The PDK used here is ASAP7 with modified .lib files: the timing, capacitance and power values were changed, while the .lef, .gds and wire RC files are unchanged. All results below are for the modified .lib, and differ from what the original PDK gives.

--- src/rtl/sparsity_pkg.sv ---
// Shared constants, FSM state codes and popcount helper for the sparsity mask streamer.
package sparsity_pkg;

    localparam int WORD_W          = 32;
    localparam int SPARSITY_ADDR_W = 11;
    localparam int DEFAULT_LANES   = 8;

    typedef logic [2:0] state_t;

    localparam state_t S_IDLE       = 3'd0;
    localparam state_t S_FETCH_ADDR = 3'd1;
    localparam state_t S_FETCH_DATA = 3'd2;
    localparam state_t S_STREAM     = 3'd3;
    localparam state_t S_DONE       = 3'd4;

    function automatic logic [5:0] popcount(input logic [WORD_W-1:0] v);
        logic [5:0] n;
        n = '0;
        for (int i = 0; i < WORD_W; i++) n = n + 6'(v[i]);
        return n;
    endfunction

endpackage

--- src/rtl/sparsity_mask_streamer_if.sv ---
// Memory read port and mask stream bundle between the streamer, sparsity_memory and the PE array.
interface sparsity_mask_streamer_if #(
    parameter int LANES  = 8,
    parameter int ADDR_W = 11
);
    import sparsity_pkg::*;

    localparam int PCNT_W = $clog2(LANES) + 1;

    logic              rd_en;
    logic [ADDR_W-1:0] rd_addr;
    logic [WORD_W-1:0] rd_data;
    logic              mask_valid;
    logic              mask_ready;
    logic [LANES-1:0]  mask;
    logic [PCNT_W-1:0] mask_popcnt;
    logic              mask_last;

    modport master (
        output rd_en, rd_addr,
        input  rd_data,
        output mask_valid, mask, mask_popcnt, mask_last,
        input  mask_ready
    );

    modport slave (
        input  rd_en, rd_addr,
        output rd_data,
        input  mask_valid, mask, mask_popcnt, mask_last,
        output mask_ready
    );

endinterface

--- src/rtl/sparsity_word_buffer.sv ---
// Two-entry word FIFO holding fetched bitmask words until their last chunk is consumed.
module sparsity_word_buffer
    import sparsity_pkg::*;
(
    input  logic              clk,
    input  logic              reset,
    input  logic              push,
    input  logic              pop,
    input  logic [WORD_W-1:0] push_data,
    output logic [WORD_W-1:0] head,
    output logic              full,
    output logic              empty
);

    logic [1:0][WORD_W-1:0] mem_q, mem_d;
    logic                   wr_ptr_q, wr_ptr_d;
    logic                   rd_ptr_q, rd_ptr_d;
    logic [1:0]             count_q, count_d;

    always_comb begin
        mem_d    = mem_q;
        wr_ptr_d = wr_ptr_q;
        rd_ptr_d = rd_ptr_q;
        if (push) begin
            mem_d[wr_ptr_q] = push_data;
            wr_ptr_d        = ~wr_ptr_q;
        end
        if (pop) rd_ptr_d = ~rd_ptr_q;
        count_d = count_q + 2'(push) - 2'(pop);
    end

    always_ff @(posedge clk or negedge reset) begin
        if (!reset) begin
            mem_q    <= '0;
            wr_ptr_q <= 1'b0;
            rd_ptr_q <= 1'b0;
            count_q  <= '0;
        end else begin
            mem_q    <= mem_d;
            wr_ptr_q <= wr_ptr_d;
            rd_ptr_q <= rd_ptr_d;
            count_q  <= count_d;
        end
    end

    assign head  = mem_q[rd_ptr_q];
    assign full  = (count_q == 2'd2);
    assign empty = (count_q == 2'd0);

endmodule

--- src/rtl/sparsity_mask_streamer.sv ---
// Fetches a run of sparsity words, slices them into LANES-bit masks with popcount and
// streams them over valid/ready; bypass mode emits all-ones masks without memory reads.
module sparsity_mask_streamer
    import sparsity_pkg::*;
#(
    parameter int LANES  = DEFAULT_LANES,
    parameter int ADDR_W = SPARSITY_ADDR_W
) (
    input  logic                     clk,
    input  logic                     reset,
    input  logic [15:0]              CONF_STR_SPARSITY,
    input  logic                     start,
    input  logic [ADDR_W-1:0]        base_addr,
    input  logic [ADDR_W-1:0]        num_words,
    sparsity_mask_streamer_if.master bus,
    output logic                     busy,
    output logic                     done
);

    localparam int NCHUNK = WORD_W / LANES;
    localparam int CW     = (NCHUNK > 1) ? $clog2(NCHUNK) : 1;
    localparam int PCNT_W = $clog2(LANES) + 1;

    state_t              state_q, state_d;
    logic                bypass_q, bypass_d;
    logic [ADDR_W-1:0]   rd_addr_q, rd_addr_d;
    logic [ADDR_W-1:0]   fetch_left_q, fetch_left_d;
    logic [ADDR_W-1:0]   stream_left_q, stream_left_d;
    logic [CW-1:0]       chunk_q, chunk_d;

    logic                push, pop, buf_full, buf_empty, buf_full_next;
    logic [WORD_W-1:0]   buf_head;
    logic [NCHUNK-1:0][LANES-1:0] chunks;
    logic                streaming, valid, hs, last_chunk, word_done, final_word, run_end;
    logic [LANES-1:0]    mask_w;

    sparsity_word_buffer u_buf (
        .clk       (clk),
        .reset     (reset),
        .push      (push),
        .pop       (pop),
        .push_data (bus.rd_data),
        .head      (buf_head),
        .full      (buf_full),
        .empty     (buf_empty)
    );

    assign streaming  = (state_q == S_FETCH_ADDR) || (state_q == S_FETCH_DATA) ||
                        (state_q == S_STREAM);
    assign valid      = streaming && (stream_left_q != '0) && (bypass_q || !buf_empty);
    assign hs         = valid && bus.mask_ready;
    assign last_chunk = (chunk_q == CW'(NCHUNK - 1));
    assign final_word = (stream_left_q == ADDR_W'(1));
    assign word_done  = hs && last_chunk;
    assign run_end    = word_done && final_word;
    assign push       = (state_q == S_FETCH_DATA);
    assign pop        = word_done && !bypass_q;
    // A new read may only start if a slot is still free after this cycle's push/pop.
    assign buf_full_next = (buf_full && !pop) || (!buf_full && !buf_empty && push && !pop);

    assign chunks = bypass_q ? {WORD_W{1'b1}} : buf_head;
    assign mask_w = valid ? chunks[chunk_q] : '0;

    assign bus.rd_en       = (state_q == S_FETCH_ADDR) || (state_q == S_FETCH_DATA);
    assign bus.rd_addr     = rd_addr_q;
    assign bus.mask_valid  = valid;
    assign bus.mask        = mask_w;
    assign bus.mask_popcnt = PCNT_W'(popcount(WORD_W'(mask_w)));
    assign bus.mask_last   = valid && last_chunk && final_word;
    assign busy            = (state_q != S_IDLE);
    assign done            = (state_q == S_DONE);

    always_comb begin
        state_d       = state_q;
        bypass_d      = bypass_q;
        rd_addr_d     = rd_addr_q;
        fetch_left_d  = fetch_left_q;
        stream_left_d = stream_left_q;
        chunk_d       = chunk_q;
        if (hs) chunk_d = last_chunk ? '0 : chunk_q + CW'(1);
        if (word_done) stream_left_d = stream_left_q - ADDR_W'(1);
        case (state_q)
            S_IDLE: if (start) begin
                bypass_d      = (CONF_STR_SPARSITY == '0);
                stream_left_d = num_words;
                fetch_left_d  = (CONF_STR_SPARSITY == '0) ? '0 : num_words;
                chunk_d       = '0;
                // Zero-length runs pass through STREAM so done lands two cycles after start.
                if (num_words == '0 || CONF_STR_SPARSITY == '0) begin
                    state_d = S_STREAM;
                end else begin
                    state_d   = S_FETCH_ADDR;
                    rd_addr_d = base_addr;
                end
            end
            S_FETCH_ADDR: state_d = S_FETCH_DATA;
            S_FETCH_DATA: begin
                fetch_left_d = fetch_left_q - ADDR_W'(1);
                if (fetch_left_q != ADDR_W'(1) && !buf_full_next) begin
                    state_d   = S_FETCH_ADDR;
                    rd_addr_d = rd_addr_q + ADDR_W'(1);
                end else begin
                    state_d = S_STREAM;
                end
            end
            S_STREAM: begin
                if (stream_left_q == '0 || run_end) begin
                    state_d = S_DONE;
                end else if (fetch_left_q != '0 && !buf_full_next) begin
                    state_d   = S_FETCH_ADDR;
                    rd_addr_d = rd_addr_q + ADDR_W'(1);
                end
            end
            S_DONE:  state_d = S_IDLE;
            default: state_d = S_IDLE;
        endcase
    end

    always_ff @(posedge clk or negedge reset) begin
        if (!reset) begin
            state_q       <= S_IDLE;
            bypass_q      <= 1'b0;
            rd_addr_q     <= '0;
            fetch_left_q  <= '0;
            stream_left_q <= '0;
            chunk_q       <= '0;
        end else begin
            state_q       <= state_d;
            bypass_q      <= bypass_d;
            rd_addr_q     <= rd_addr_d;
            fetch_left_q  <= fetch_left_d;
            stream_left_q <= stream_left_d;
            chunk_q       <= chunk_d;
        end
    end

endmodule

--- src/flat_wrapper.sv ---
// flat-port wrapper written by rule: the top's interface ports become plain ports
module sparsity_mask_streamer_flat import sparsity_pkg::*;
#(
    parameter int LANES  = DEFAULT_LANES,
    parameter int ADDR_W = SPARSITY_ADDR_W
)
  (clk, reset, CONF_STR_SPARSITY, start, base_addr, num_words, busy, done, bus_rd_en, bus_rd_addr, bus_rd_data, bus_mask_valid, bus_mask, bus_mask_popcnt, bus_mask_last, bus_mask_ready);
  sparsity_mask_streamer_if #(.LANES(LANES), .ADDR_W(ADDR_W)) bus_i ();
  input  logic clk;
  input  logic reset;
  input  logic [15:0] CONF_STR_SPARSITY;
  input  logic start;
  input  logic [ADDR_W-1:0] base_addr;
  input  logic [ADDR_W-1:0] num_words;
  output logic busy;
  output logic done;
  output wire logic [$bits(bus_i.rd_en)-1:0] bus_rd_en;
  output wire logic [$bits(bus_i.rd_addr)-1:0] bus_rd_addr;
  input wire logic [$bits(bus_i.rd_data)-1:0] bus_rd_data;
  output wire logic [$bits(bus_i.mask_valid)-1:0] bus_mask_valid;
  output wire logic [$bits(bus_i.mask)-1:0] bus_mask;
  output wire logic [$bits(bus_i.mask_popcnt)-1:0] bus_mask_popcnt;
  output wire logic [$bits(bus_i.mask_last)-1:0] bus_mask_last;
  input wire logic [$bits(bus_i.mask_ready)-1:0] bus_mask_ready;
  assign bus_rd_en = bus_i.rd_en;
  assign bus_rd_addr = bus_i.rd_addr;
  assign bus_i.rd_data = bus_rd_data;
  assign bus_mask_valid = bus_i.mask_valid;
  assign bus_mask = bus_i.mask;
  assign bus_mask_popcnt = bus_i.mask_popcnt;
  assign bus_mask_last = bus_i.mask_last;
  assign bus_i.mask_ready = bus_mask_ready;
  sparsity_mask_streamer #(.LANES(LANES), .ADDR_W(ADDR_W)) u_core (.clk(clk), .reset(reset), .CONF_STR_SPARSITY(CONF_STR_SPARSITY), .start(start), .base_addr(base_addr), .num_words(num_words), .bus(bus_i), .busy(busy), .done(done));
endmodule
--- config.mk ---
export PLATFORM = asap7
export DESIGN_NAME = sparsity_mask_streamer_flat
export DESIGN_NICKNAME = d
export VERILOG_FILES = /design/src/rtl/sparsity_pkg.sv /design/src/rtl/sparsity_mask_streamer_if.sv /design/src/rtl/sparsity_word_buffer.sv /design/src/rtl/sparsity_mask_streamer.sv /design/src/flat_wrapper.sv
export SDC_FILE = /design/constraint.sdc
export NUM_CORES = 1
export LEC_CHECK = 0
export BUFFER_PORTS_ARGS = -buffer_cell BUFx2_ASAP7_75t_R
export CAP_MARGIN = 30
export CORE_ASPECT_RATIO = 1.25
export CORE_UTILIZATION = 41
export CORNER = WC
export CTS_BUF_LIST = BUFx8_ASAP7_75t_R
export DETAILED_ROUTE_END_ITERATION = 10
export PLACE_DENSITY_LB_ADDON = 0.1
export SLEW_MARGIN = 20
export SYNTH_ARGS = -nofsm -noshare
export SYNTH_HDL_FRONTEND = slang
export SYNTH_SLANG_ARGS = --single-unit
export WC_NLDM_LIB_FILES = /design/modified/asap7sc7p5t_AO_RVT_SS_nldm_211120.lib /design/modified/asap7sc7p5t_INVBUF_RVT_SS_nldm_220122.lib /design/modified/asap7sc7p5t_OA_RVT_SS_nldm_211120.lib /design/modified/asap7sc7p5t_SIMPLE_RVT_SS_nldm_211120.lib /design/modified/asap7sc7p5t_SEQ_RVT_SS_nldm_220123.lib
--- constraint.sdc ---
# times in ps, capacitances in fF
create_clock -name clk -period 810 [get_ports clk]
set_clock_uncertainty 5 [all_clocks]
set_input_delay 202.5 -clock clk [delete_from_list [all_inputs] [get_ports clk]]
set_output_delay 202.5 -clock clk [all_outputs]
set_load 10 [all_outputs]
--- asap7_excerpts/config.mk ---
# Some lines of asap7/config.mk
# A value set with ?= is a default, which the design's own settings replace.
export DONT_USE_CELLS          = *x1p*_ASAP7* *xp*_ASAP7*
export DONT_USE_CELLS          += SDF* ICG*
export PLACE_DENSITY ?= 0.60
export MIN_ROUTING_LAYER       ?= M2
export MIN_CLK_ROUTING_LAYER   ?= M4
export MAX_ROUTING_LAYER       ?= M7
--- asap7_excerpts/tech.lef ---
# Some lines of asap7/lef/asap7_tech_1x_201209.lef
LAYER M1
  TYPE ROUTING ;
  DIRECTION VERTICAL ;
  PITCH 0.036 ;
  WIDTH 0.018 ;
END M1
LAYER M2
  TYPE ROUTING ;
  DIRECTION HORIZONTAL ;
  WIDTH 0.018 ;
  PITCH 0.045 0.036 ;
END M2
LAYER M3
  TYPE ROUTING ;
  DIRECTION VERTICAL ;
  PITCH 0.036 ;
  WIDTH 0.018 ;
END M3
LAYER M4
  TYPE ROUTING ;
  DIRECTION HORIZONTAL ;
  PITCH 0.048 ;
  WIDTH 0.024 ;
END M4
LAYER M5
  TYPE ROUTING ;
  DIRECTION VERTICAL ;
  PITCH 0.048 ;
  WIDTH 0.024 ;
END M5
LAYER M6
  TYPE ROUTING ;
  DIRECTION HORIZONTAL ;
  PITCH 0.064 ;
  WIDTH 0.032 ;
END M6
LAYER M7
  TYPE ROUTING ;
  DIRECTION VERTICAL ;
  PITCH 0.064 ;
  WIDTH 0.032 ;
  TYPE ROUTING ;
  DIRECTION VERTICAL ;
END M7
# Some lines of asap7/lef/asap7sc7p5t_28_R_1x_220121a.lef
SITE asap7sc7p5t
  CLASS CORE ;
  SIZE 0.054 BY 0.270 ;
END asap7sc7p5t
--- asap7_excerpts/setRC.tcl ---
# Some lines of asap7/setRC.tcl
# kohm/um and fF/um, for estimates until the routed wires are extracted.
set_layer_rc -layer M2 -resistance 4.62311E-02 -capacitance 1.84542E-01
set_layer_rc -layer M3 -resistance 3.63251E-02 -capacitance 1.53955E-01
set_layer_rc -layer M4 -resistance 2.03083E-02 -capacitance 1.89434E-01
set_layer_rc -layer M5 -resistance 1.93005E-02 -capacitance 1.71593E-01
set_layer_rc -layer M6 -resistance 1.18619E-02 -capacitance 1.76146E-01
set_layer_rc -layer M7 -resistance 1.25311E-02 -capacitance 1.47030E-01
set_wire_rc -signal -resistance 3.23151E-02 -capacitance 1.73323E-01
set_wire_rc -clock -resistance 5.13971E-02 -capacitance 1.44549E-01
--- asap7_excerpts/modified/cells.lib ---
/* modified .lib (not the original values) */
/* Excerpt of the modified library that the flow read. It holds, for a selection of cell families,
   the type with the most total area after synthesis of the first run. It also covers part of the
   worst setup path after layout of the first run. Delay tables are given for some arcs of that
   path, cut to the rows and columns near its slews and loads. Where several tables fit an arc's
   edges, the slowest sets its delay; tables that set no delay on this path are left out. Further
   tables are examples, with their first few index points only. All files have the units and
   conditions of the first. Other cells, attributes and tables are omitted. */
/* /design/modified/asap7sc7p5t_AO_RVT_SS_nldm_211120.lib (modified) */
library (asap7sc7p5t_AO_RVT_SS_nldm_211120) {
  delay_model : table_lookup;
  capacitive_load_unit (1,ff);
  leakage_power_unit : "1pW";
  time_unit : "1ps";
  voltage_unit : "1V";
  input_threshold_pct_fall : 50;
  input_threshold_pct_rise : 50;
  nom_voltage : 0.63;
  output_threshold_pct_fall : 50;
  output_threshold_pct_rise : 50;
  slew_lower_threshold_pct_fall : 10;
  slew_lower_threshold_pct_rise : 10;
  slew_upper_threshold_pct_fall : 90;
  slew_upper_threshold_pct_rise : 90;
  lu_table_template (delay_template_7x7_x1) {
    variable_1 : input_net_transition;
    variable_2 : total_output_net_capacitance;
  }
  power_lut_template (power_template_7x7_x1) {
    variable_1 : input_transition_time;
    variable_2 : total_output_net_capacitance;
  }
  cell (AO21x1_ASAP7_75t_R) {
    area : 0.08748;
    leakage_power () {
      value : 1707.26;
    }
    pin (Y) {
      direction : output;
      function : "(A1 * A2) + (B)";
      internal_power () {
        related_pin : "B";
        when : "(!A1 * !A2)";
        rise_power (power_template_7x7_x1) {
          index_1 ("5, 10, 20");
          index_2 ("0.72, 1.44, 2.88");
          values ( \
            "0.0792647, 0.081865, 0.0838522", \
            "0.0769687, 0.0796695, 0.0818445", \
            "0.0727472, 0.0751369, 0.0778428" \
          );
        }
      }
    }
    pin (A1) {
      direction : input;
      capacitance : 0.504216;
    }
    pin (A2) {
      direction : input;
      capacitance : 0.517687;
    }
    pin (B) {
      direction : input;
      capacitance : 0.518558;
    }
  }
  cell (AO21x2_ASAP7_75t_R) {
    area : 0.10206;
    pin (Y) {
      direction : output;
      function : "(A1 * A2) + (B)";
      timing () {
        related_pin : "A1";
        timing_sense : positive_unate;
        timing_type : combinational;
        cell_fall (delay_template_7x7_x1) {
          index_1 ("10, 20, 40");
          index_2 ("1.44, 2.88, 5.76");
          values ( \
            "31.4345, 35.7098, 42.8975", \
            "33.6158, 37.9903, 45.1335", \
            "38.837, 43.3349, 50.2667" \
          );
        }
      }
    }
    pin (A1) {
      direction : input;
      capacitance : 0.504654;
    }
    pin (A2) {
      direction : input;
      capacitance : 0.519092;
    }
    pin (B) {
      direction : input;
      capacitance : 0.519682;
    }
  }
}
/* /design/modified/asap7sc7p5t_INVBUF_RVT_SS_nldm_220122.lib (modified) */
library (asap7sc7p5t_INVBUF_RVT_SS_nldm_211120) {
  lu_table_template (delay_template_7x7_x1) {
    variable_1 : input_net_transition;
    variable_2 : total_output_net_capacitance;
  }
  cell (BUFx2_ASAP7_75t_R) {
    area : 0.0729;
    leakage_power () {
      value : 1565.3;
    }
    pin (Y) {
      direction : output;
      function : "A";
    }
    pin (A) {
      direction : input;
      capacitance : 0.53689;
    }
  }
  cell (BUFx3_ASAP7_75t_R) {
    area : 0.08748;
    pin (Y) {
      direction : output;
      function : "A";
      timing () {
        related_pin : "A";
        timing_sense : positive_unate;
        timing_type : combinational;
        cell_fall (delay_template_7x7_x1) {
          index_1 ("10, 20, 40");
          index_2 ("5.76, 11.52");
          values ( \
            "19.1478, 24.5436", \
            "21.1304, 26.5308", \
            "24.8825, 30.2807" \
          );
        }
      }
    }
    pin (A) {
      direction : input;
      capacitance : 0.622969;
    }
  }
  cell (INVx1_ASAP7_75t_R) {
    area : 0.04374;
    leakage_power () {
      value : 523.297;
    }
    pin (Y) {
      direction : output;
      function : "!A";
      timing () {
        related_pin : "A";
        timing_sense : negative_unate;
        timing_type : combinational;
        cell_fall (delay_template_7x7_x1) {
          index_1 ("10, 20, 40");
          index_2 ("0.72, 1.44, 2.88");
          values ( \
            "5.82233, 7.8155, 11.8966", \
            "7.72635, 10.0127, 14.07", \
            "10.4185, 13.6494, 18.516" \
          );
        }
      }
    }
    pin (A) {
      direction : input;
      capacitance : 0.474588;
    }
  }
}
/* /design/modified/asap7sc7p5t_OA_RVT_SS_nldm_211120.lib (modified) */
library (asap7sc7p5t_OA_RVT_SS_nldm_211120) {
  lu_table_template (delay_template_7x7_x1) {
    variable_1 : input_net_transition;
    variable_2 : total_output_net_capacitance;
  }
  cell (OA211x2_ASAP7_75t_R) {
    area : 0.11664;
    leakage_power () {
      value : 1616.2;
    }
    pin (Y) {
      direction : output;
      function : "(A1 * B * C) + (A2 * B * C)";
      timing () {
        related_pin : "C";
        timing_sense : positive_unate;
        timing_type : combinational;
        when : "(A1 * A2 * B)";
        cell_fall (delay_template_7x7_x1) {
          index_1 ("5, 10, 20");
          index_2 ("1.44, 2.88");
          values ( \
            "47.0115, 52.3787", \
            "48.3558, 53.6953", \
            "51.2174, 56.5657" \
          );
        }
      }
    }
    pin (A1) {
      direction : input;
      capacitance : 0.479669;
    }
    pin (A2) {
      direction : input;
      capacitance : 0.510287;
    }
    pin (B) {
      direction : input;
      capacitance : 0.386839;
    }
    pin (C) {
      direction : input;
      capacitance : 0.397665;
    }
  }
}
/* /design/modified/asap7sc7p5t_SIMPLE_RVT_SS_nldm_211120.lib (modified) */
library (asap7sc7p5t_SIMPLE_RVT_SS_nldm_211120) {
  lu_table_template (delay_template_7x7_x1) {
    variable_1 : input_net_transition;
    variable_2 : total_output_net_capacitance;
  }
  power_lut_template (power_template_7x7_x1) {
    variable_1 : input_transition_time;
    variable_2 : total_output_net_capacitance;
  }
  cell (AND3x1_ASAP7_75t_R) {
    area : 0.08748;
    leakage_power () {
      value : 1115.77;
    }
    pin (Y) {
      direction : output;
      function : "(A * B * C)";
    }
    pin (A) {
      direction : input;
      capacitance : 0.449908;
    }
    pin (B) {
      direction : input;
      capacitance : 0.419129;
    }
    pin (C) {
      direction : input;
      capacitance : 0.418481;
    }
  }
  cell (AND4x1_ASAP7_75t_R) {
    area : 0.10206;
    pin (Y) {
      direction : output;
      function : "(A * B * C * D)";
      timing () {
        related_pin : "A";
        timing_sense : positive_unate;
        timing_type : combinational;
        cell_fall (delay_template_7x7_x1) {
          index_1 ("5, 10");
          index_2 ("0.72, 1.44");
          values ( \
            "12.3982, 14.788", \
            "13.4465, 15.8426" \
          );
        }
      }
    }
    pin (A) {
      direction : input;
      capacitance : 0.45351;
    }
    pin (B) {
      direction : input;
      capacitance : 0.418972;
    }
    pin (C) {
      direction : input;
      capacitance : 0.415993;
    }
    pin (D) {
      direction : input;
      capacitance : 0.431714;
    }
  }
  cell (FAx1_ASAP7_75t_R) {
    area : 0.20412;
    leakage_power () {
      value : 4081.18;
    }
    pin (CON) {
      direction : output;
      function : "(!A * !B) + (!A * !CI) + (!B * !CI)";
      timing () {
        related_pin : "CI";
        timing_sense : negative_unate;
        timing_type : combinational;
        when : "(!A * B)";
        cell_rise (delay_template_7x7_x1) {
          index_1 ("5, 10, 20");
          index_2 ("0.72, 1.44, 2.88, 5.76");
          values ( \
            "18.1685, 24.2908, 36.3298, 60.2576", \
            "19.0515, 25.2374, 37.3033, 61.3184", \
            "20.8084, 26.9988, 39.1253, 63.1131" \
          );
        }
      }
    }
    pin (SN) {
      direction : output;
      function : "(A * B * !CI) + (A * !B * CI) + (!A * B * CI) + (!A * !B * !CI)";
    }
    pin (A) {
      direction : input;
      capacitance : 1.21062;
    }
    pin (B) {
      direction : input;
      capacitance : 1.32463;
    }
    pin (CI) {
      direction : input;
      capacitance : 1.00519;
    }
  }
  cell (NAND2x1_ASAP7_75t_R) {
    area : 0.08748;
    leakage_power () {
      value : 1132.09;
    }
    pin (Y) {
      direction : output;
      function : "(!A) + (!B)";
      timing () {
        related_pin : "B";
        timing_sense : negative_unate;
        timing_type : combinational;
        cell_fall (delay_template_7x7_x1) {
          index_1 ("5, 10");
          index_2 ("0.72, 1.44, 2.88");
          values ( \
            "4.61476, 6.27045, 9.55623", \
            "5.45491, 7.09701, 10.3384" \
          );
        }
      }
    }
    pin (A) {
      direction : input;
      capacitance : 0.91565;
    }
    pin (B) {
      direction : input;
      capacitance : 0.9152;
    }
  }
  cell (NOR2x1_ASAP7_75t_R) {
    area : 0.08748;
    leakage_power () {
      value : 1650.09;
    }
    pin (Y) {
      direction : output;
      function : "(!A * !B)";
      timing () {
        related_pin : "A";
        timing_sense : negative_unate;
        timing_type : combinational;
        cell_rise (delay_template_7x7_x1) {
          index_1 ("5, 10, 20");
          index_2 ("0.72, 1.44, 2.88");
          values ( \
            "10.0402, 13.3883, 20.0113", \
            "11.2153, 14.5882, 21.2385", \
            "13.2496, 16.6477, 23.3384" \
          );
        }
      }
      internal_power () {
        related_pin : "B";
        rise_power (power_template_7x7_x1) {
          index_1 ("5, 10");
          index_2 ("0.72, 1.44, 2.88");
          values ( \
            "0.265013, 0.26887, 0.270988", \
            "0.257908, 0.262534, 0.266404" \
          );
        }
      }
    }
    pin (A) {
      direction : input;
      capacitance : 0.658143;
    }
    pin (B) {
      direction : input;
      capacitance : 0.668958;
    }
  }
  cell (OR3x1_ASAP7_75t_R) {
    area : 0.08748;
    leakage_power () {
      value : 1021.48;
    }
    pin (Y) {
      direction : output;
      function : "(A) + (B) + (C)";
      timing () {
        related_pin : "C";
        timing_sense : positive_unate;
        timing_type : combinational;
        cell_fall (delay_template_7x7_x1) {
          index_1 ("10, 20");
          index_2 ("0.72, 1.44, 2.88");
          values ( \
            "36.3122, 40.8464, 48.2662", \
            "37.9576, 42.4849, 49.8881" \
          );
        }
      }
    }
    pin (A) {
      direction : input;
      capacitance : 0.42836;
    }
    pin (B) {
      direction : input;
      capacitance : 0.398504;
    }
    pin (C) {
      direction : input;
      capacitance : 0.398911;
    }
  }
  cell (TIEHIx1_ASAP7_75t_R) {
    area : 0.04374;
    leakage_power () {
      value : 1.09466;
    }
    pin (H) {
      direction : output;
      function : "1";
    }
  }
  cell (XNOR2x2_ASAP7_75t_R) {
    area : 0.16038;
    leakage_power () {
      value : 3443.96;
    }
    pin (Y) {
      direction : output;
      function : "(A * B) + (!A * !B)";
    }
    pin (A) {
      direction : input;
      capacitance : 0.676643;
    }
    pin (B) {
      direction : input;
      capacitance : 0.644093;
    }
  }
  cell (XOR2x2_ASAP7_75t_R) {
    area : 0.16038;
    pin (Y) {
      direction : output;
      function : "(A * !B) + (!A * B)";
      timing () {
        related_pin : "B";
        timing_sense : negative_unate;
        timing_type : combinational;
        when : "A";
        cell_rise (delay_template_7x7_x1) {
          index_1 ("10, 20, 40");
          index_2 ("1.44, 2.88, 5.76");
          values ( \
            "29.8571, 33.4439, 39.6292", \
            "31.975, 35.5649, 41.7447", \
            "35.96, 39.5399, 45.7301" \
          );
        }
      }
    }
    pin (A) {
      direction : input;
      capacitance : 0.635441;
    }
    pin (B) {
      direction : input;
      capacitance : 0.675867;
    }
  }
}
/* /design/modified/asap7sc7p5t_SEQ_RVT_SS_nldm_220123.lib (modified) */
library (asap7sc7p5t_SEQ_RVT_SS_nldm_220123) {
  lu_table_template (delay_template_7x7) {
    variable_1 : input_net_transition;
    variable_2 : total_output_net_capacitance;
  }
  power_lut_template (passive_power_template_7x1) {
    variable_1 : input_transition_time;
  }
  cell (DFFASRHQNx1_ASAP7_75t_R) {
    area : 0.37908;
    leakage_power () {
      value : 4725.18;
    }
    pin (QN) {
      direction : output;
      function : "IQN";
      timing () {
        related_pin : "CLK";
        timing_sense : non_unate;
        timing_type : rising_edge;
        cell_fall (delay_template_7x7) {
          index_1 ("10, 20, 40");
          index_2 ("2.88, 5.76");
          values ( \
            "76.14, 90.9259", \
            "78.7918, 93.5842", \
            "83.7698, 98.5522" \
          );
        }
      }
    }
    pin (CLK) {
      direction : input;
      capacitance : 0.329826;
      internal_power () {
        when : "(!D * !RESETN * !SETN * !QN)";
        rise_power (passive_power_template_7x1) {
          index_1 ("5, 10");
          values ( \
            "0.231372, 0.229659" \
          );
        }
      }
    }
    pin (D) {
      direction : input;
      capacitance : 0.401136;
    }
    pin (RESETN) {
      direction : input;
      capacitance : 0.535059;
    }
    pin (SETN) {
      direction : input;
      capacitance : 0.780072;
    }
    ff (IQN,IQNN) {
      clear : "!SETN";
      clocked_on : "CLK";
      next_state : "!D";
      preset : "!RESETN";
    }
  }
}
Results with the modified .lib:
* Yosys cells after proc, flatten, opt, wreduce, memory -nomap -nowiden
Index checks and enable logic that the tools add are counted.
Word-level totals: register bits 107, input bits 74, output and inout bits 28, word-level logic and storage cells 115
Cells by class: add/sub/neg operators 13, order comparisons 4, eq/ne operators 14, multiplexer cells 31, bitwise operators 2, reduce and logical (&&, ||, !) cells 40
Operators with widths (count):
- two-way mux 32 bit | 4
- two-way mux 11 bit | 10
- bitwise mux 64 bit | 1
- case mux 11 bit (3 select lines) | 1
- demux 32 bit (select 1 bit) | 1
- adder 4 x 1 -> 4 bit | 6
- zero test 11 bit | 2
- case mux 11 bit (2 select lines) | 1
- nonzero test 11 bit | 2
- subtractor 11 x 1 -> 11 bit (second input constant) | 2
- binary-select mux 8 bit (select 2 bit) | 1
- zero test 16 bit | 1
- two-way mux 8 bit | 2
- logical AND 1 bit | 15
- two-way mux 2 bit | 6
- case mux 3 bit (4 select lines) | 1
- adder 11 x 1 -> 11 bit (second input constant) | 1
- equality test 11 x 1 -> 1 bit (second input constant) | 1
- inequality test 11 x 1 -> 1 bit (second input constant) | 1
- inequality test 2 bit (second input constant) | 5
- two-way mux 3 bit | 3
- equality test 3 x 2 -> 1 bit (second input constant) | 2
- logical OR 1 bit | 6
- AND reduction 2 bit | 3
- other kinds (18) | 26

* Logic depth before layout (Yosys ltp)
Gate-level depths: netlist of the first run.
depth in word-level cells 16, gate-level depth with buffers 17, mapped depth without buffers 14

* Modules after synthesis
A second synthesis of the first run with hierarchy kept.
Unflattened totals: cells, all modules 708, area total of the unflattened synthesis 95.849 sq um
By module, submodules not included:
- sparsity_word_buffer | times used 1, cells an instance 337, area an instance 49.703 sq um, sequential area each 25.777 sq um
- sparsity_mask_streamer | times used 1, cells an instance 371, area an instance 46.146 sq um, sequential area each 14.784 sq um

* Worst setup path after synthesis of the first run
No wires, ideal clock.
path type flip-flop to output port, start point reg u_core.chunk_q[0], end point out bus_mask_popcnt[2], data arrival time 580.5 ps, data required time 602.5 ps, setup slack 22.0 ps, stages on the path, launching flop included 16, path buffers 4, path through DFFASRHQNx1 > BUFx2 > BUFx2 > BUFx2 > AND2x2 > AO21x1 > OA211x2 > AO221x1 > AOI21x1 > FAx1 > INVx1 > FAx1 > NOR2x1 > AO32x1 > OR4x1 > BUFx2
On the way: elaborated cells on any way between the ends 10, classes of those cells add/sub: 7; mux: 3
RTL lines:
- from (decl) | RTL line sparsity_mask_streamer.sv:29 | logic [CW-1:0] chunk_q, chunk_d;
- from (signal assigned) | RTL line sparsity_mask_streamer.sv:133 | chunk_q <= chunk_d;
- binary-select mux 8 bit (select 2 bit) | RTL line sparsity_mask_streamer.sv:62 | assign mask_w = valid ? chunks[chunk_q] : '0;
- two-way mux 8 bit (not written as such) | RTL line sparsity_mask_streamer.sv:62
- two-way mux 8 bit | RTL line sparsity_mask_streamer.sv:62
- named net bus_mask[6] | RTL line flat_wrapper.sv:21 | output wire logic [$bits(bus_i.mask)-1:0] bus_mask;
- adder 4 x 1 -> 4 bit (2 in a row) | RTL line sparsity_pkg.sv:19 | for (int i = 0; i < WORD_W; i++) n = n + 6'(v[i]);
- to (decl) | RTL line flat_wrapper.sv:22 | output wire logic [$bits(bus_i.mask_popcnt)-1:0] bus_mask_popcnt;
The timed path passes the listed nets, and every way through them passes these cells. The select of a mux whose other input is x is not followed.

* Final worst setup path of the first run
start point reg u_core.u_buf.rd_ptr_q, end point out bus_mask_popcnt[2]
On the way: word-level cells in the longest chain between the ends 13
RTL lines:
- from (decl) | RTL line sparsity_word_buffer.sv:17 | logic rd_ptr_q, rd_ptr_d;
- from (signal assigned) | RTL line sparsity_word_buffer.sv:41 | rd_ptr_q <= rd_ptr_d;
- two-way mux 32 bit (not written as such) * (2 in a row) | RTL line sparsity_word_buffer.sv:46 | assign head = mem_q[rd_ptr_q];
- two-way mux 32 bit * | RTL line sparsity_mask_streamer.sv:61 | assign chunks = bypass_q ? {WORD_W{1'b1}} : buf_head;
- binary-select mux 8 bit (select 2 bit) * | RTL line sparsity_mask_streamer.sv:62
- two-way mux 8 bit (not written as such) * | RTL line sparsity_mask_streamer.sv:62
- two-way mux 8 bit * | RTL line sparsity_mask_streamer.sv:62
- adder 1 x 1 -> 2 bit | RTL line sparsity_pkg.sv:19
- adder 4 x 1 -> 4 bit (5 in a row) | RTL line sparsity_pkg.sv:19
- adder 4 x 1 -> 4 bit * | RTL line sparsity_pkg.sv:19
Every way passes the cells marked *; elsewhere a longest branch is shown, timed or not. The select of a mux whose other input is x is not followed.

* Cells and area after synthesis of the first run, for the excerpt's cell types
Instances and area:
- DFFASRHQNx1 | count 107, area 40.562 sq um
- AO21x1 | count 107, area 9.360 sq um
- NOR2x1 | count 64, area 5.599 sq um
- NAND2x1 | count 53, area 4.636 sq um
- AND3x1 | count 44, area 3.849 sq um
- OA211x2 | count 28, area 3.266 sq um
- BUFx2 | count 42, area 3.062 sq um
- INVx1 | count 64, area 2.799 sq um
- XNOR2x2 | count 17, area 2.726 sq um
- OR3x1 | count 23, area 2.012 sq um
- AND4x1 | count 13, area 1.327 sq um
- FAx1 | count 3, area 0.612 sq um
- XOR2x2 | count 2, area 0.321 sq um
- TIEHIx1 | count 1, area 0.044 sq um
- other types (17) | count 119, area 13.195 sq um
- total | count 687, area 93.370 sq um

* Slew, load and delay along the final worst setup path of the first run
Extracted parasitics: loads include the wires, and delays are computed at the effective capacitance, not at the whole load.
Launch: path type flip-flop to output port, launch clock arrival 39.8 ps
Arcs:
- DFFASRHQNx1 | timing arc CLK->QN, edges rise->fall, wire delay to the input 0.0 ps, input slew 14.1 ps, fanout 3, output load 2.90 fF, arc delay 77.3 ps, arrival at the output 117.0 ps
- BUFx6f | timing arc A->Y, edges fall->fall, wire delay to the input 0.2 ps, input slew 43.6 ps, fanout 21, output load 13.06 fF, arc delay 23.5 ps, arrival at the output 140.8 ps
- OA211x2 | timing arc C->Y, edges fall->fall, wire delay to the input 0.8 ps, input slew 18.3 ps, fanout 1, output load 0.44 fF, arc delay 47.0 ps, arrival at the output 188.6 ps
- OR3x1 | timing arc C->Y, edges fall->fall, wire delay to the input 0.0 ps, input slew 16.4 ps, fanout 1, output load 0.77 fF, arc delay 37.7 ps, arrival at the output 226.2 ps
- AO21x2 | timing arc A1->Y, edges fall->fall, wire delay to the input 0.1 ps, input slew 15.7 ps, fanout 4, output load 3.27 fF, arc delay 37.8 ps, arrival at the output 264.1 ps
- XOR2x2 | timing arc B->Y, edges fall->rise, wire delay to the input 0.4 ps, input slew 22.5 ps, fanout 1, output load 0.96 fF, arc delay 31.3 ps, arrival at the output 295.8 ps
- NAND2x1 | timing arc B->Y, edges rise->fall, wire delay to the input 0.1 ps, input slew 9.9 ps, fanout 1, output load 1.17 fF, arc delay 6.4 ps, arrival at the output 302.3 ps
- FAx1 | timing arc CI->CON, edges fall->rise, wire delay to the input 0.1 ps, input slew 11.9 ps, fanout 3, output load 2.35 fF, arc delay 33.1 ps, arrival at the output 335.5 ps
- FAx1 | timing arc CON->SN, edges rise->fall, wire delay to the input 0.0 ps, input slew 62.5 ps, fanout 1, output load 1.11 fF, arc delay 21.2 ps, arrival at the output 356.7 ps
- FAx1 | timing arc CI->SN, edges fall->rise, wire delay to the input 0.1 ps, input slew 38.6 ps, fanout 1, output load 0.73 fF, arc delay 39.7 ps, arrival at the output 396.4 ps
- INVx1 | timing arc A->Y, edges rise->fall, wire delay to the input 0.1 ps, input slew 38.8 ps, fanout 1, output load 1.48 fF, arc delay 13.5 ps, arrival at the output 410.0 ps
- FAx1 | timing arc A->CON, edges fall->rise, wire delay to the input 0.2 ps, input slew 14.3 ps, fanout 1, output load 0.78 fF, arc delay 21.3 ps, arrival at the output 431.5 ps
- BUFx3 | timing arc A->Y, edges rise->rise, wire delay to the input 0.1 ps, input slew 35.9 ps, fanout 4, output load 2.64 fF, arc delay 19.2 ps, arrival at the output 450.8 ps
- INVx1 | timing arc A->Y, edges rise->fall, wire delay to the input 0.2 ps, input slew 10.6 ps, fanout 2, output load 1.20 fF, arc delay 7.3 ps, arrival at the output 458.2 ps
- AND4x1 | timing arc A->Y, edges fall->fall, wire delay to the input 0.1 ps, input slew 8.9 ps, fanout 1, output load 0.54 fF, arc delay 12.6 ps, arrival at the output 470.9 ps
- AO221x1 | timing arc C->Y, edges fall->fall, wire delay to the input 0.0 ps, input slew 6.7 ps, fanout 1, output load 0.68 fF, arc delay 36.6 ps, arrival at the output 507.5 ps
- OR4x1 | timing arc A->Y, edges fall->fall, wire delay to the input 0.1 ps, input slew 15.1 ps, fanout 1, output load 0.99 fF, arc delay 44.1 ps, arrival at the output 551.7 ps
- BUFx3 | timing arc A->Y, edges fall->fall, wire delay to the input 0.1 ps, input slew 20.5 ps, fanout 1, output load 10.19 fF, arc delay 24.6 ps, arrival at the output 576.5 ps
At the end point: data arrival time 577.7 ps, data required time 602.5 ps, setup slack 24.8 ps

Results with the modified .lib:
==> impl_metrics.ini, run 1 <==
[run_status]
status = complete, no violations

[synth]
synth_largest_area_cell = DFFASRHQNx1
synthCells = 687
ys_seq_area_frac = 0.434
yosys_warnings = 1
ys_types = 31
synth-seq-cells = 107
synthTopCellsByArea = DFFASRHQNx1 (43%), AO21x1 (10%), NOR2x1 (6.0%)
syn_area_um2 = 93.4
syn_avg_cell_area_um2 = 0.136
yosysTopAreaCellShare = 0.434

[global_route]
grt_max_degree = 67
grt_pass1_wl_mm = 3.25
grt_overflow = 0
grt_use_total = 0.0847
grt_pass1_vias = 6412

[place]
port_buffers = 101
dp_hpwl_mm = 1.54
gp_congestion = 0.570
dpl_cell_area_um2 = 107
dp_cells = 984

[detailed_routing]
post-route-drc-count = 0
wl_per_cell_um = 2.05
m2_length_um = 789
first_pass_iters = 2
wl_mm = 2.06
wl_m3_mm = 1.07
ant_nets = 0
wl_m4_um = 132
initialDrtViolationCount = 171
via_count = 6908
viasPerCell = 6.87

[timing]
finalCriticalPeriod_ps = 785
hold_viol = 0
rsz0062_at_grt = false
max_freq_mhz = 1270
slew_headroom = 0.280
slew_viol_final = 0
worstMarginPinSlew_ps = 230
period_share = 0.969
setup_viol = 0
tns_ps = 0

[worst_hold_path]
min_path_type = flop to flop
whs_endpoint = u_core.fetch_left_q[9]$_DFFE_PN0P_
holdCritStartpoint = u_core.fetch_left_q[9]$_DFFE_PN0P_
whs_path_depth = 1

[layout]
instances_no_fill = 1005
fin_util = 0.487
drive_above_1_share = 0.274
layout_common_cells = BUFx2 (107), DFFASRHQNx1 (107), TIEHIx1 (107)
areaGrowthSynthToFinish_pct = 17.3
n_antenna_cell = 0
final_area_um2 = 110
fin_nets = 953

[setup_path]
path_cells = BUFx6f > OA211x2 > OR3x1 > AO21x2 > XOR2x2 > NAND2x1 > FAx1 > FAx1 > INVx1 > FAx1 > BUFx3 > INVx1 > AND4x1 > AO221x1 > OR4x1 > BUFx3
r2r_slack_ps = 400
crit_fanout = 21
worstPathArrival_ps = 578
critical_path.top_delay_family = compound AO/OA/AOI/OAI gates
reg2reg_to = u_core.bus.rd_addr[6]$_DFFE_PN0P_
cpMostUsedCell = FAx1
crit_type = flop to primary output
critPathMaxStageDelay_ps = 77
cp.required_ps = 603
crit_path_top_delay_cell = DFFASRHQNx1
startpoint_type = flop
cp_num_buf_inv = 5
worst_r2r_path_depth = 8
end_kind = primary output
reg2reg_from = u_core.state_q[1]$_DFFE_PN0P_

[clock_tree]
clk_pin_slew_ps = 15
cts_buffer_depth = 2
cts_sinks = 107
cts_tree = done
cts_root_buf = BUFx8
clk_latency_ps = 41
postCtsHoldBufs = 0
h-tree-depth = 3
cts_buffers = 9

[die]
die-area_um2 = 292
num_rows = 62
die-height_um = 18.9
initial_utilization = 0.415
dieWidth_um = 15.5
coreArea_um2 = 225
ios = 102

[flow_run]
maxCapViolCount = 0
cells in the mapped netlist (all sizes together):
cell,count
INV,64
AO32,9
AND3,44
AND4,13
NAND3,4
AO221,7
AO22,2
AOI211,2
TIEHI,1
AND2,35
BUF,42
OA21,19
OA22,1
AND5,1
OR4,8
NAND2,53
OA211,28
OAI21,9
OR3,23
DFFASRHQN,107
FA,3
OR2,5
AOI22,1
AO21,107
NOR2,64
XNOR2,18
AOI21,11
OA221,2
XOR2,2
OR5,2
per-layer routing:
| metal | part of all wire | global-route usage | vias to the layer above |
|---|---|---|---|
| M1 | - | - | 2611 |
| M7 | 0 | 0 | - |
| M4 | 0.064 | 0.0191 | 73 |
| M5 | 0.034 | 0.0258 | 0 |
| M3 | 0.52 | 0.180 | 353 |
| M6 | 0 | 0 | 0 |
| M2 | 0.38 | 0.187 | 3871 |
how the worst max path moves through the flow:
stage,start,endpoint,cells past startpoint,slack (ps)
2_1_floorplan,u_core.chunk_q[0]$_DFF_PN0_,bus_mask_popcnt[2],15,22
3_3_place_gp,u_core.chunk_q[0]$_DFF_PN0_,bus_mask_popcnt[2],15,41
3_5_place_dp,u_core.u_buf.rd_ptr_q$_DFFE_PN0P_,bus_mask_popcnt[2],14,23
4_1_cts,u_core.u_buf.rd_ptr_q$_DFFE_PN0P_,bus_mask_popcnt[2],16,5
5_1_grt,u_core.u_buf.rd_ptr_q$_DFFE_PN0P_,bus_mask_popcnt[2],16,0.5
6_report,u_core.u_buf.rd_ptr_q$_DFFE_PN0P_,bus_mask_popcnt[2],16,25
state kept, by name (all words and copies together), names as in the netlist:
| signal | cells |
|---|---|
| u_core.bypass_q | 1 |
| u_core.state_q | 3 |
| u_core.u_buf.wr_ptr_q | 1 |
| u_core.bus.rd_addr | 11 |
| u_core.u_buf.mem_q | 64 |
| u_core.chunk_q | 2 |
| u_core.u_buf.rd_ptr_q | 1 |
| u_core.stream_left_q | 11 |
| u_core.u_buf.count_q | 2 |
| u_core.fetch_left_q | 11 |
cells by family after synthesis:
| logic type | Yosys count | synth area share |
|---|---|---|
| adders and majority gates | 3 | 0.00656 |
| and+or+nand+nor | 252 | 0.243 |
| DFF | 107 | 0.434 |
| other | 1 | 0.000468 |
| AOI/OAI and AO/OA | 198 | 0.218 |
| xor gates and xnor gates | 20 | 0.0345 |
| buffers and inverters | 106 | 0.0628 |
cell type report:
cell class	count	area, um2
repair buffers	114	8.56
clock inverters	7	0.846
tie cells	107	4.68
flip-flops and latches	107	40.6
fillers	1226	116
multi-input cells	473	46.9
inverters	64	2.81
well taps	124	3.62
clock buffers	9	1.57
through the flow:
step,hold WS [ps],setup WS (ps)
6_report,60.5,24.8
5_1_grt,65.1,0.478
4_1_cts,60.7,4.72
3_5_place_dp,60.8,23.2
3_3_place_gp,59.8,41.3
2_1_floorplan,56.6,22.0
what timing repair did:
action,CTS,global route
pin swaps,3,3
setup buffers,4,1
gates resized for setup,1,3
endpoints found under the setup margin,1,1
Power of run 1 is not shown: default switching activity piles up to over one toggle a cycle in this logic, so the estimate is an artifact.
==> run 2, diff against run 1 <==
- SYNTH_HIERARCHICAL: default -> 1
- SYNTH_MINIMUM_KEEP_SIZE: default -> 0
Results with the modified .lib:
==> impl_metrics.ini, run 2 <==
[layout]
instances_no_fill = 1019
fin_util = 0.479
fin_nets = 966
largest_register = u_core/u_buf/mem_q
layout_common_cells = DFFASRHQNx1 (107), TIEHIx1 (107), BUFx2 (104)
areaGrowthSynthToFinish_pct = 15.7
largest_register_ffs = 64
n_antenna_cell = 0
drive_above_1_share = 0.333

[setup_path]
cpMostUsedCell = FAx1
cp_num_buf_inv = 5
crit_type = flop to primary output
end_kind = primary output
path_cells = BUFx10 > OA21x2 > OR2x2 > OA211x2 > OA21x2 > FAx1 > INVx1 > FAx1 > INVx1 > FAx1 > INVx1 > NAND2x1 > FAx1 > XNOR2x2 > BUFx2
crit_path_top_delay_cell = DFFASRHQNx1
worstPathArrival_ps = 575
r2r_slack_ps = 356
cp.required_ps = 603
crit_fanout = 65
startpoint_type = flop
reg2reg_from = u_core/state_q[2]$_DFFE_PN0P_
critPathMaxStageDelay_ps = 66
worst_r2r_path_depth = 6
reg2reg_to = u_core/u_buf/mem_q[10]$_DFFE_PN0P_
critical_path.top_delay_family = adder cells

[synth]
ys_types = 39
synth_flop_cell = DFFASRHQNx1
synthCells = 708
yosysTopAreaCellShare = 0.423
ys_seq_area_frac = 0.423
yosys.area_share.simple = 0.225
synth.most_common_cell = DFFASRHQNx1
synth_compound_gate_area_share = 0.234
synth-seq-cells = 107
synthTopCellsByArea = DFFASRHQNx1 (42%), AO21x1 (7.8%), OA21x2 (6.8%)
async_flop_share = 1.00
syn_avg_cell_area_um2 = 0.135
yosys_warnings = 34
yosys.area_share.adder = 0.00852
synth_largest_area_cell = DFFASRHQNx1
synth_comb_area_leader = compound AO/OA/AOI/OAI gates
syn_area_um2 = 95.8
synth_xor_xnor_area_share = 0.0370
netlist_top_cells_count = DFFASRHQNx1 (107), AO21x1 (86), INVx1 (70)

[clock_tree]
cts_sinks = 107
clk_pin_slew_ps = 15
clk_latency_ps = 42
postCtsSetupBuffers = 0
postCtsHoldBufs = 0
cts_root_buf = BUFx8
h-tree-depth = 3
ctsResizeCount = 0
cts_tree = done
cts_buffers = 9
cts_buffer_depth = 2

[timing]
hold_viol = 0
setup_viol = 0
slew_viol_final = 0
tns_ps = 0
period_share = 0.965
max_freq_mhz = 1280
rsz0062_at_grt = false
finalCriticalPeriod_ps = 782
worstMarginPinSlew_ps = 226
slew_headroom = 0.293

[detailed_routing]
wl_m3_mm = 1.15
post-route-drc-count = 0
wl_mm = 2.11
viasPerCell = 6.90
ant_nets = 0
first_pass_iters = 6
via_count = 7036
m2_length_um = 740
wl_per_cell_um = 2.07
wl_m4_um = 143
initialDrtViolationCount = 203

[place]
gp_congestion = 0.573
port_buffers = 101
dp_cells = 1003
dp_hpwl_mm = 1.53

[die]
num_rows = 63
die-height_um = 19.1
die-area_um2 = 299
dieWidth_um = 15.7
ios = 102
initial_utilization = 0.414
coreArea_um2 = 231

[global_route]
grt_pass1_wl_mm = 3.34
grt_pass1_vias = 6811
grt_max_degree = 68
grt_use_total = 0.0865
grt_overflow = 0

[run_status]
status = complete, no violations

[worst_hold_path]
whs_path_depth = 1
holdCritStartpoint = u_core/fetch_left_q[10]$_DFFE_PN0P_
whs_endpoint = u_core/fetch_left_q[10]$_DFFE_PN0P_
min_path_type = flop to flop

[flow_run]
maxCapViolCount = 0
[run 2: cell count changes in the layout (fill, tap and decap cells not counted), moves of 7 or more]
| cell | change |
|---|---|
| OA21x2 | +45 |
| AO21x2 | +39 |
| NOR2x1 | -26 |
| AND3x1 | +24 |
| AO21x1 | -20 |
| OA211x2 | -20 |
| OR3x1 | -13 |
| AND2x2 | -9 |
| AO221x1 | -7 |
| AO32x1 | -7 |
| INVx1 | +7 |
| OR2x2 | +7 |
[run 2: cells by family after synthesis]
logic type	Yosys count
simple gates	238
buf+inv	112
xor+xnor	22
compound gates	223
flops	107
fa+ha+maj	4
other cells	2
[run 2: stage by stage]
stage	cell area (um2)	hold slack (ps)	worst slack (ps)
2_1_floorplan	101	51.6	-48.1
3_3_place_gp	108	54.0	86.2
3_5_place_dp	108	54.2	81.8
4_1_cts	111	54.8	34.3
5_1_grt	111	58.4	11.9
6_report	111	55.9	28.0
[run 2: final cells by class]
cell class	count	area, um2
Timing Repair Buffer	105	7.79
Tie cell	107	4.68
Clock inverter	6	1.02
Clock buffer	10	1.75
Tap cell	126	3.67
Inverter	71	3.12
Fill cell	1271	121
Multi-Input combinational cell	487	48.3
Sequential cell	107	40.6
[run 2: per-layer routing]
layer | track usage | part of all wire
M5 | 0.0241 | 0.036
M7 | 0 | 0
M3 | 0.196 | 0.54
M4 | 0.0228 | 0.068
M6 | 0 | 0
M2 | 0.175 | 0.35
[run 2: worst max path at each step]
stage                                            from                  to  slack (ps)  cells past startpoint
floorplan           u_core/u_buf/rd_ptr_q$_DFFE_PN0P_  bus_mask_popcnt[1]         -48                     14
global placement    u_core/u_buf/rd_ptr_q$_DFFE_PN0P_  bus_mask_popcnt[2]          86                     15
detailed placement  u_core/u_buf/rd_ptr_q$_DFFE_PN0P_  bus_mask_popcnt[2]          82                     15
CTS                 u_core/u_buf/rd_ptr_q$_DFFE_PN0P_  bus_mask_popcnt[2]          34                     15
global route        u_core/u_buf/rd_ptr_q$_DFFE_PN0P_  bus_mask_popcnt[2]          12                     15
finish              u_core/u_buf/rd_ptr_q$_DFFE_PN0P_  bus_mask_popcnt[2]          28                     15
[run 2: worst register-to-register path, stage by stage (launching register included)]
cell	delay [ps]
DFFASRHQNx1	99
NAND2x1	18
OR2x2	52
INVx1	67
BUFx2	67
AND2x6	55
AO21x2	69
Power of run 2 is left out for the same reason.
==> run 3, diff against run 2 <==
- CTS_BUF_LIST: BUFx8_ASAP7_75t_R -> BUFx8_ASAP7_75t_R BUFx16f_ASAP7_75t_R
- PLACE_DENSITY: default -> 0.63
- PLACE_DENSITY_LB_ADDON: 0.1 -> default
Results with the modified .lib:
==> impl_metrics.ini, run 3 (same netlist as run 2, synthesis figures left out) <==
[clock_tree]
cts_root_buf = BUFx8
postCtsHoldBufs = 0
cts_buffers = 9
ctsResizeCount = 0
cts_sinks = 107
clk_pin_slew_ps = 14
cts_buffer_depth = 2
h-tree-depth = 3
cts_tree = done
clk_latency_ps = 42
postCtsSetupBuffers = 0

[die]
num_rows = 63
initial_utilization = 0.414
dieWidth_um = 15.7
ios = 102
die-height_um = 19.1
die-area_um2 = 299
coreArea_um2 = 231

[detailed_routing]
first_pass_iters = 4
post-route-drc-count = 0
viasPerCell = 6.70
initialDrtViolationCount = 150
wl_per_cell_um = 1.95
ant_nets = 0
wl_mm = 1.99
via_count = 6837

[timing]
finalWorstSetupSlack_ps = 24.4
slew_headroom = 0.311
setup_viol = 0
rsz0062_at_grt = false
hold_viol = 0
worstMarginPinSlew_ps = 220
period_share = 0.970
slew_viol_final = 0
max_freq_mhz = 1270
finalCriticalPeriod_ps = 786

[worst_hold_path]
whs_endpoint = u_core/fetch_left_q[10]$_DFFE_PN0P_
min_path_type = flop to flop
whs_path_depth = 1
holdCritStartpoint = u_core/fetch_left_q[10]$_DFFE_PN0P_

[setup_path]
worstPathArrival_ps = 578
end_kind = primary output
crit_type = flop to primary output
worst_r2r_path_depth = 6
cpMostUsedCell = FAx1
r2r_slack_ps = 382
critPathMaxStageDelay_ps = 65
crit_fanout = 65
startpoint_type = flop
path_cells = BUFx10 > OA21x2 > OR2x2 > OA211x2 > OA21x2 > FAx1 > INVx1 > FAx1 > INVx1 > FAx1 > INVx1 > NAND2x1 > FAx1 > XNOR2x2 > BUFx2
crit_path_top_delay_cell = DFFASRHQNx1
cp.required_ps = 603
reg2reg_to = u_core/u_buf/mem_q[13]$_DFFE_PN0P_
reg2reg_from = u_core/state_q[0]$_DFFE_PN0P_

[place]
port_buffers = 101
gp_congestion = 0.569
pre_cts_ws_ps = 80.7
dp_hpwl_mm = 1.44

[global_route]
grt_max_degree = 66
grt_use_total = 0.0817
grt_pass1_wl_mm = 3.16
grt_pass1_vias = 6469
grt_overflow = 0

[layout]
drive_above_1_share = 0.333
fin_util = 0.477
fin_nets = 968
layout_common_cells = DFFASRHQNx1 (107), TIEHIx1 (107), BUFx2 (106)
largest_register = u_core/u_buf/mem_q
areaGrowthSynthToFinish_pct = 15.2
fillers = 1333
largest_register_ffs = 64
n_antenna_cell = 0

[flow_run]
maxCapViolCount = 0

[run_status]
status = complete, no violations
run 3: per-stage QoR:
stage	setup TNS, ps	std cells	hold WS (ps)	cell area (um2)
CTS	0	1020	54.6	110
detailed placement	0	1004	54.0	108
global placement	0	1004	54.3	108
finish	0	1021	54.6	110
global route	0	1021	56.3	110
floorplan	-48.1	813	51.6	101
run 3: layout make-up:
class | count | area, um2 | area share
clock buffers | 9 | 1.57 | 0.0143
clock inverters | 7 | 0.598 | 0.00541
inverters | 71 | 3.12 | 0.0283
multi-input cells | 487 | 48.3 | 0.437
flip-flops and latches | 107 | 40.6 | 0.367
well taps | 126 | 3.67 | 0.0333
tie cells | 107 | 4.68 | 0.0424
repair buffers | 107 | 7.93 | 0.0718
run 3: how the worst max path moves through the flow:
stage               slack, ps  cells past startpoint                               from                  to
CTS                        35                     15  u_core/u_buf/rd_ptr_q$_DFFE_PN0P_  bus_mask_popcnt[2]
finish                     24                     15  u_core/u_buf/rd_ptr_q$_DFFE_PN0P_  bus_mask_popcnt[2]
global route                7                     15  u_core/u_buf/rd_ptr_q$_DFFE_PN0P_  bus_mask_popcnt[2]
global placement           86                     15  u_core/u_buf/rd_ptr_q$_DFFE_PN0P_  bus_mask_popcnt[2]
detailed placement         81                     15  u_core/u_buf/rd_ptr_q$_DFFE_PN0P_  bus_mask_popcnt[2]
floorplan                 -48                     14  u_core/u_buf/rd_ptr_q$_DFFE_PN0P_  bus_mask_popcnt[1]
run 3: critical path: cells and delay by family (launching register included):
family / cells / cell delay [ps]
adders and majority gates: 4 / 162
AOI/OAI and AO/OA: 3 / 121
buffers and inverters: 5 / 95
DFF: 1 / 65
and+or+nand+nor: 2 / 36
xor gates and xnor gates: 1 / 35
run 3: routing by layer:
metal	wire length, um	up-vias	global-route usage
M1	-	2643	-
M2	765	3795	0.185
M3	984	333	0.167
M4	168	66	0.0215
M5	68	0	0.0257
M6	0	0	0
M7	0	-	0
Power of run 3 is left out for the same reason.
